File: src/rtl/mac_pipe_if.sv
// Operand/result handshake bundle for mac_pipe.
// The master drives operands and out_ready; the slave (the unit) returns results.
interface mac_pipe_if #(
   parameter int unsigned XLEN = 32
);
   logic            in_valid;
   logic            in_ready;
   logic [XLEN-1:0] a;
   logic [XLEN-1:0] b;
   logic [4:0]      ctrl;
   logic            out_valid;
   logic            out_ready;
   logic [XLEN-1:0] y;
   logic            acc_ovf;

   modport master (
      output in_valid, a, b, ctrl, out_ready,
      input  in_ready, out_valid, y, acc_ovf
   );

   modport slave (
      input  in_valid, a, b, ctrl, out_ready,
      output in_ready, out_valid, y, acc_ovf
   );
endinterface

File: src/rtl/mac_pipe.sv
// Pipelined RISC-V M-extension multiplier with a signed multiply-accumulate mode.
// The whole pipe advances or stalls as one; the accumulator is touched only in the output stage.
module mac_pipe #(
   parameter int unsigned XLEN    = 32,
   parameter int unsigned LATENCY = 2,
   parameter int unsigned ACC_W   = 72
) (
   input logic       clk,
   input logic       rst,
   mac_pipe_if.slave bus
);
   localparam int unsigned PW = 2 * XLEN;

   localparam logic [4:0] OpMul    = 5'd10;
   localparam logic [4:0] OpMulh   = 5'd11;
   localparam logic [4:0] OpMulhu  = 5'd12;
   localparam logic [4:0] OpMulhsu = 5'd13;
   localparam logic [4:0] OpMacc   = 5'd16;
   localparam logic [4:0] OpAccLo  = 5'd17;
   localparam logic [4:0] OpAccHi  = 5'd18;
   localparam logic [4:0] OpAccClr = 5'd19;

   logic             advance;
   logic             in_fire;
   logic             out_valid_q;
   logic [XLEN-1:0]  y_q, y_d;
   logic [ACC_W-1:0] acc_q, acc_d;
   logic             ovf_q, ovf_d;

   assign advance       = !out_valid_q || bus.out_ready;
   assign in_fire       = bus.in_valid && advance;
   assign bus.in_ready  = advance;
   assign bus.out_valid = out_valid_q;
   assign bus.y         = y_q;
   assign bus.acc_ovf   = ovf_q;

   logic          a_sgn, b_sgn;
   logic [PW-1:0] a_w, b_w, prod;

   // Extending both operands to 2*XLEN per signedness makes one multiplier serve every mode.
   always_comb begin
      a_sgn = 1'b0;
      b_sgn = 1'b0;
      case (bus.ctrl)
         OpMulh, OpMacc: begin
            a_sgn = 1'b1;
            b_sgn = 1'b1;
         end
         OpMulhsu: a_sgn = 1'b1;
         default: ;
      endcase
      a_w  = {{XLEN{a_sgn & bus.a[XLEN-1]}}, bus.a};
      b_w  = {{XLEN{b_sgn & bus.b[XLEN-1]}}, bus.b};
      prod = a_w * b_w;
   end

   logic          feed_valid;
   logic [4:0]    feed_op;
   logic [PW-1:0] feed_prod;

   generate
      if (LATENCY > 1) begin : g_stages
         localparam int unsigned NS = LATENCY - 1;
         logic [NS-1:0] v_q;
         logic [4:0]    op_q   [NS];
         logic [PW-1:0] prod_q [NS];

         always_ff @(posedge clk) begin
            if (rst) begin
               v_q <= '0;
            end else if (advance) begin
               v_q[0] <= in_fire;
               for (int unsigned i = 1; i < NS; i++) v_q[i] <= v_q[i-1];
            end
         end

         always_ff @(posedge clk) begin
            if (advance) begin
               op_q[0]   <= bus.ctrl;
               prod_q[0] <= prod;
               for (int unsigned i = 1; i < NS; i++) begin
                  op_q[i]   <= op_q[i-1];
                  prod_q[i] <= prod_q[i-1];
               end
            end
         end

         assign feed_valid = v_q[NS-1];
         assign feed_op    = op_q[NS-1];
         assign feed_prod  = prod_q[NS-1];
      end else begin : g_direct
         assign feed_valid = in_fire;
         assign feed_op    = bus.ctrl;
         assign feed_prod  = prod;
      end
   endgenerate

   logic [ACC_W-1:0] prod_ext;
   logic [ACC_W:0]   sum;

   always_comb begin
      prod_ext = ACC_W'($signed(feed_prod));
      // One extra bit exposes signed overflow as a mismatch of the top two sum bits.
      sum      = {acc_q[ACC_W-1], acc_q} + {prod_ext[ACC_W-1], prod_ext};
      y_d      = '0;
      acc_d    = acc_q;
      ovf_d    = ovf_q;
      case (feed_op)
         OpMul: y_d = feed_prod[XLEN-1:0];
         OpMulh, OpMulhu, OpMulhsu: y_d = feed_prod[PW-1:XLEN];
         OpMacc: begin
            acc_d = sum[ACC_W-1:0];
            ovf_d = ovf_q | (sum[ACC_W] ^ sum[ACC_W-1]);
            y_d   = sum[XLEN-1:0];
         end
         OpAccLo: y_d = acc_q[XLEN-1:0];
         OpAccHi: y_d = acc_q[PW-1:XLEN];
         OpAccClr: begin
            acc_d = '0;
            ovf_d = 1'b0;
         end
         default: ;
      endcase
   end

   always_ff @(posedge clk) begin
      if (rst) begin
         out_valid_q <= 1'b0;
         y_q         <= '0;
         acc_q       <= '0;
         ovf_q       <= 1'b0;
      end else if (advance) begin
         out_valid_q <= feed_valid;
         if (feed_valid) begin
            y_q   <= y_d;
            acc_q <= acc_d;
            ovf_q <= ovf_d;
         end
      end
   end
endmodule

File: src/flat_wrapper.sv
// flat-port wrapper written by rule: the top's interface ports become plain ports
module mac_pipe_flat 
#(
   parameter int unsigned XLEN    = 32,
   parameter int unsigned LATENCY = 2,
   parameter int unsigned ACC_W   = 72
)
  (clk, rst, bus_in_valid, bus_a, bus_b, bus_ctrl, bus_out_ready, bus_in_ready, bus_out_valid, bus_y, bus_acc_ovf);
  mac_pipe_if #(.XLEN(XLEN)) bus_i ();
  input logic clk;
  input logic rst;
  input wire logic [$bits(bus_i.in_valid)-1:0] bus_in_valid;
  input wire logic [$bits(bus_i.a)-1:0] bus_a;
  input wire logic [$bits(bus_i.b)-1:0] bus_b;
  input wire logic [$bits(bus_i.ctrl)-1:0] bus_ctrl;
  input wire logic [$bits(bus_i.out_ready)-1:0] bus_out_ready;
  output wire logic [$bits(bus_i.in_ready)-1:0] bus_in_ready;
  output wire logic [$bits(bus_i.out_valid)-1:0] bus_out_valid;
  output wire logic [$bits(bus_i.y)-1:0] bus_y;
  output wire logic [$bits(bus_i.acc_ovf)-1:0] bus_acc_ovf;
  assign bus_i.in_valid = bus_in_valid;
  assign bus_i.a = bus_a;
  assign bus_i.b = bus_b;
  assign bus_i.ctrl = bus_ctrl;
  assign bus_i.out_ready = bus_out_ready;
  assign bus_in_ready = bus_i.in_ready;
  assign bus_out_valid = bus_i.out_valid;
  assign bus_y = bus_i.y;
  assign bus_acc_ovf = bus_i.acc_ovf;
  mac_pipe #(.XLEN(XLEN), .LATENCY(LATENCY), .ACC_W(ACC_W)) u_core (.clk(clk), .rst(rst), .bus(bus_i));
endmodule
File: config.mk
export PLATFORM = ihp-sg13g2
export DESIGN_NAME = mac_pipe_flat
export DESIGN_NICKNAME = d
export VERILOG_FILES = /design/src/rtl/mac_pipe_if.sv /design/src/rtl/mac_pipe.sv /design/src/flat_wrapper.sv
export SDC_FILE = /design/constraint.sdc
export NUM_CORES = 2
export LEC_CHECK = 0
export BUFFER_PORTS_ARGS = -buffer_cell sg13g2_buf_4
export CAP_MARGIN = 20
export CORE_AREA = 18 18 475 478
export CTS_CLUSTER_DIAMETER = 150
export DETAILED_ROUTE_END_ITERATION = 7
export DIE_AREA = 0 0 493 496
export PLACE_DENSITY = 0.82
export SETUP_SLACK_MARGIN = 0.4
export SLEW_MARGIN = 25
export SYNTH_ARGS = -nofsm -noshare
export SYNTH_HDL_FRONTEND = slang
export SYNTH_SLANG_ARGS = --single-unit
File: constraint.sdc
create_clock -name clk -period 8.45 [get_ports clk]
set_clock_uncertainty 0.2 [all_clocks]
set_input_delay 0.4225 -clock clk [delete_from_list [all_inputs] [get_ports clk]]
set_output_delay 0.4225 -clock clk [all_outputs]
set_load 0.05 [all_outputs]
Word level (Yosys, flattened, before mapping)
Memory sizes are Yosys's and may differ from the RTL's.
Index checks and enable logic that the tools add are counted.
W data, S select, Z words.
- logic and storage cells: 40
- register bits after elaboration: 107
- input port bits: 73
- memory bits (writable): 69
- ROM bits: 0
- output and inout port bits: 35
- latch bits: 0
- memories: 2
- multipliers: 1
- eq/ne operators: 11
- $add $sub $neg: 1
- order comparisons: 0
- shifts and indexed selects: 0
- reductions and logical operators: 9
- muxes and demuxes: 7
- bitwise operators: 4
- divide/modulo/power cells: 0
- memory list (name ; words ; bits a word ; read ports ; clocked after Yosys merged registers in ; wr ports ; RTL line ; source):
    u_core.g_stages.prod_q ; 1 ; 64 ; 1 ; 0 ; 1 ; mac_pipe.sv:66 ; logic [PW-1:0] prod_q [NS];
    u_core.g_stages.op_q ; 1 ; 5 ; 1 ; 0 ; 1 ; mac_pipe.sv:65 ; logic [4:0] op_q [NS];
- operators by type and width (kind ; number):
    $pmux W32 S5 ; 1
    $pmux W72 S2 ; 1
    $add A72 B64 Y73 ; 1
    $mul A33 B33 Y64 ; 1
    $eq A5 B4 Y1 const B ; 6
    $eq A5 B5 Y1 const B ; 5
    $reduce_or A3 Y1 ; 2
    $mux W1 ; 4
    $reduce_and A3 Y1 ; 1
    $and A1 B1 Y1 ; 2
    $pmux W1 S2 ; 1
    $reduce_and A2 Y1 ; 1
    $reduce_bool A2 Y1 ; 1
    $reduce_or A2 Y1 ; 1
    $logic_and A1 B1 Y1 ; 1
    $logic_not A1 Y1 ; 1
    $logic_or A1 B1 Y1 ; 1
    $or A1 B1 Y1 ; 1
    $xor A1 B1 Y1 ; 1

Depth between registers and ports, before layout
- depth in word-level cells: 5
- gate-level depth with buffers: 55
- depth with buffers taken out: 40

Least setup slack after synthesis
OpenSTA, ideal clock, no wires.
- path kind: input-to-reg
- from: in bus_ctrl[0]
- to: mem u_core.g_stages.prod_q[0][63] (netlist name)
- cell stages on the path: 50
- setup time: 0.122 ns
- arrival time: 5.665 ns
- buffers on the path: 11
- path slack: 2.463 ns
- data required time: 8.128 ns
- path through: buf_4 > and2_1 > a22oi_1 > buf_4 > buf_8 > mux2_1 > a221oi_1 > buf_1 > xnor2_1 > xor2_1 > xnor2_1 > xnor2_1 > xnor2_1 > mux2_1 > nor2_1 > xor2_1 > xnor2_1 > or2_1 > [14 not listed] > buf_2 > o21ai_1 > a21oi_2 > o21ai_1 > a21oi_2 > o21ai_1 > a221oi_1 > buf_2 > a21oi_2 > nand2_1 > a21o_1 > a221oi_1 > or2_2 > buf_4 > o21ai_1 > o21ai_1 > xnor2_1 > a21oi_2
- longest elaborated chain between the ends: 5
- elaborated cells on any way between the ends: 10
- classes of those cells: mul (1); eq/ne (3); mux (2); bitwise (2); reduce/logical (2)
- RTL lines (item ; RTL line ; source):
    start, declared ; flat_wrapper.sv:15 ; input wire logic [$bits(bus_i.ctrl)-1:0] bus_ctrl;
    $eq A5 B4 Y1 / $eq A5 B5 Y1 (equally long branches) ; mac_pipe.sv:44 ; case (bus.ctrl)
    $reduce_or A3 Y1 (no line) / $reduce_or A2 Y1 (equally long branches) ; - ;
    $mux W1 ; mac_pipe.sv:44 ;
    $and A1 B1 Y1, on equally long branches ; mac_pipe.sv:52, mac_pipe.sv:53 ;
    $mul A33 B33 Y64 (*) ; mac_pipe.sv:54 ; prod = a_w * b_w;
    end, declared ; mac_pipe.sv:66 ;
Every way passes the cells marked *; elsewhere a longest branch is shown, timed or not.

Worst setup path in the final report
- from: in bus_b[7]
- to: mem u_core.g_stages.prod_q[0][63] (netlist name)
- longest elaborated chain between the ends: 1
- RTL lines (item ; RTL line ; source):
    start, declared ; flat_wrapper.sv:14 ; input wire logic [$bits(bus_i.b)-1:0] bus_b;
    $mul A33 B33 Y64 ; mac_pipe.sv:54 ;
Every way passes these cells.

==> out/metrics.yaml <==
run_status:
  outcome: "finished with violations"
  violations: "fanout limit"
die:
  rows: 121
  core_um2: 209000
  ioPinCount: 108
  taps: 0
  die_area_um2: 245000
  fp.dieW_um: 493
  die_h_um: 496
  start_util_pct: 59.5
timing:
  fin_crit_ns: 7.44
  slew_violations: 0
  max_freq_mhz: 134
  hold_viol_final: 0
  slew_headroom_pct: 76.2
  rsz0062_at_grt: "false"
  fin_ws_ns: 1.01
  setup_viol: 0
  drv_fanout: 1
  setup_tns_ns: 0
  period_share_pct: 88.0
  tightest_slew_ns: 0.596
  fin_hold_ws_ns: 0.108
synth:
  ys_seq_area_share_pct: 6.94
  synth.avg_cell_area_um2: 10.9
  yosys-top-cells-area: "xnor2_1, nand2_1, o21ai_1, dfrbpq_1, xor2_1"
  synth_comb_area_leader: "simple AND/OR/NAND/NOR gates"
  ys_types: 41
  synth_compound_area_share_pct: 20.6
  ys_seq_elements: 176
  synth_warnings: 1
  yosysTopAreaCellShare_pct: 20.3
  synthSimpleGateAreaFrac_pct: 30.3
  synth.most_common_cell: "nand2_1"
  syn-cell-area_um2: 124000
  synth_xor_area_share_pct: 27.1
  synthTopCellsByCount: "nand2_1, xnor2_1, o21ai_1, nor2_1, buf_1"
  synth_flop_cell: "dfrbpq_1"
  synthCells: 11400
  yosys.area.top_type: "xnor2_1"
  synthMuxAreaShare_pct: 0.774
setup_path:
  cp.arrival_ns: 7.40
  slowest_stage: "o21ai_1"
  required_ns: 8.41
  startpoint_type: "input port"
  critPathMostFrequentCell: "o21ai_1"
  max_stage_delay_ns: 0.35
  cp-end-kind: "flip-flop"
  criticalPathCategory: "in2reg"
  crit_fanout: 8
routing:
  ant_nets: 0
  viasPerCell: 6.50
  wl_mm: 266
  drcViolationCount: 0
  drtIter0Drc: 5208
  wl_per_cell_um: 24.2
  route.vias.total: 71500
  drt_pass1_iterations: 5
  wl_metal3_mm: 121
  metal2_length_mm: 124
  top_layer: "Metal5"
  wl_metal4_mm: 20.6
clock_network:
  insertion_delay_ns: 0.31
  h-tree-depth: 5
  ctsResizeCount: 0
  numCtsBuffers: 49
  clk_pin_slew_ns: 0.02
  root_buffer: "buf_16"
  cts.sinks: 176
  clock_path_buffers: 3
  cts_tree: "built"
global_routing:
  grt_pass1_wl_mm: 415
  grt.total_usage_pct: 13.5
  grt_max_degree: 17
  antenna_found_initial: 0
  grt_pass1_vias: 65500
  grt-ovfl-total: 0
flow_run:
  cap_violations: 0
placement:
  dp_hpwl_mm: 230
  pre_cts_slack_ns: 0.680
  gp_congestion: 0.526
  dp_cells: 10900
  port_buffers: 107
finish:
  n_fill_cell: 12300
  antennaDiodeCount: 0
  layout-drive-gt1-share_pct: 2.13
  seq_area_um2: 8620
  area_delta_synth_final_pct: -4.58
  stdcell_count: 11000
  nets: 11100
  multi_input_area_um2: 97900
hold_path:
  hold_class: "reg2reg"
-- layer usage --
metal	vias to the layer above	global-route usage, %
Metal5	-	0
Metal4	55	0.890
Metal3	3470	22.4
Metal2	31800	31.6
Metal1	36200	-
-- through the flow --
stage | area [um^2] | util [%]
global route | 119000 | 56.8
finish | 119000 | 56.8
detailed placement | 116000 | 55.7
CTS | 119000 | 56.8
floorplan | 126000 | -
global placement | 116000 | 55.7
-- layout by cell type, fill, tap and decap left out, types with 27 or more instances in the layout --
cell type  instances
nand4_1          229
nor4_1            33
nor2_1           913
nand2_1         1743
xor2_1           585
or3_1             66
xnor2_1         1738
a21o_1           289
dfrbpq_1         176
nand2b_1         216
a22oi_1          340
and4_1            27
buf_4            108
or2_1            252
a21oi_1          708
nand3b_1          39
mux2_1            53
a221oi_1          94
nand3_1          196
tiehi            176
and3_1            74
buf_1            738
buf_16            49
and2_1           301
nor3_1           210
o21ai_1         1124
inv_1            281
nor2b_1          155
-- sequential cells by signal, indices dropped and copies added, names as in the netlist --
signal and count:
u_core.acc_q 72, u_core.g_stages.prod_q 64, u_core.bus.y 32, u_core.g_stages.op_q 5, u_core.bus.acc_ovf 1, u_core.bus.out_valid 1, u_core.feed_valid 1
-- path summary, 6_finish.rpt --
kind / startpoint / endpoint / slack [ns] / depth (start not counted)
setup reg to reg: u_core.g_stages.prod_q[0][0] / u_core.acc_q[66] / 1.88 / 41
hold / removal: u_core.bus.y[13] / u_core.bus.y[13] / 0.11 / 2
hold reg to reg: u_core.bus.y[13] / u_core.bus.y[13] / 0.11 / 2
setup / recovery: bus_b[7] / u_core.g_stages.prod_q[0][63] / 1.01 / 45
-- logic make-up (layout without fill, tap and decap cells) --
logic type / after synthesis / after routing
compound gates: 2570 / 2570
other cells: 1 / 176
xor+xnor: 2323 / 2323
flops: 176 / 176
mux: 53 / 53
simple gates: 4509 / 4509
buf+inv: 1725 / 1196
-- final cells by class --
class	count	area share, %
multi-input combinational	9455	82.5
inverter	266	1.22
timing repair buffer	865	5.99
clock buffer	49	1.87
clock inverter	16	0.0734
tie	176	1.08
sequential	176	7.27
-- worst max-delay path, delay by kind of cell --
family | cells | cell delay, ns
buffers and inverters | 8 | 1.43
AO/OA/AOI/OAI | 22 | 2.99
AND/OR/NAND/NOR | 6 | 0.91
XOR/XNOR | 9 | 1.63
-- timing repair --
action | 4_1_cts | 5_1_grt
endpoints found under the setup margin | 0 | 1
hold endpoints to repair | 0 | 1
hold buffers | 0 | 1
setup buffers | 0 | 7
Power is not shown: default switching activity piles up to over one toggle a cycle in this logic, so the estimate is an artifact.
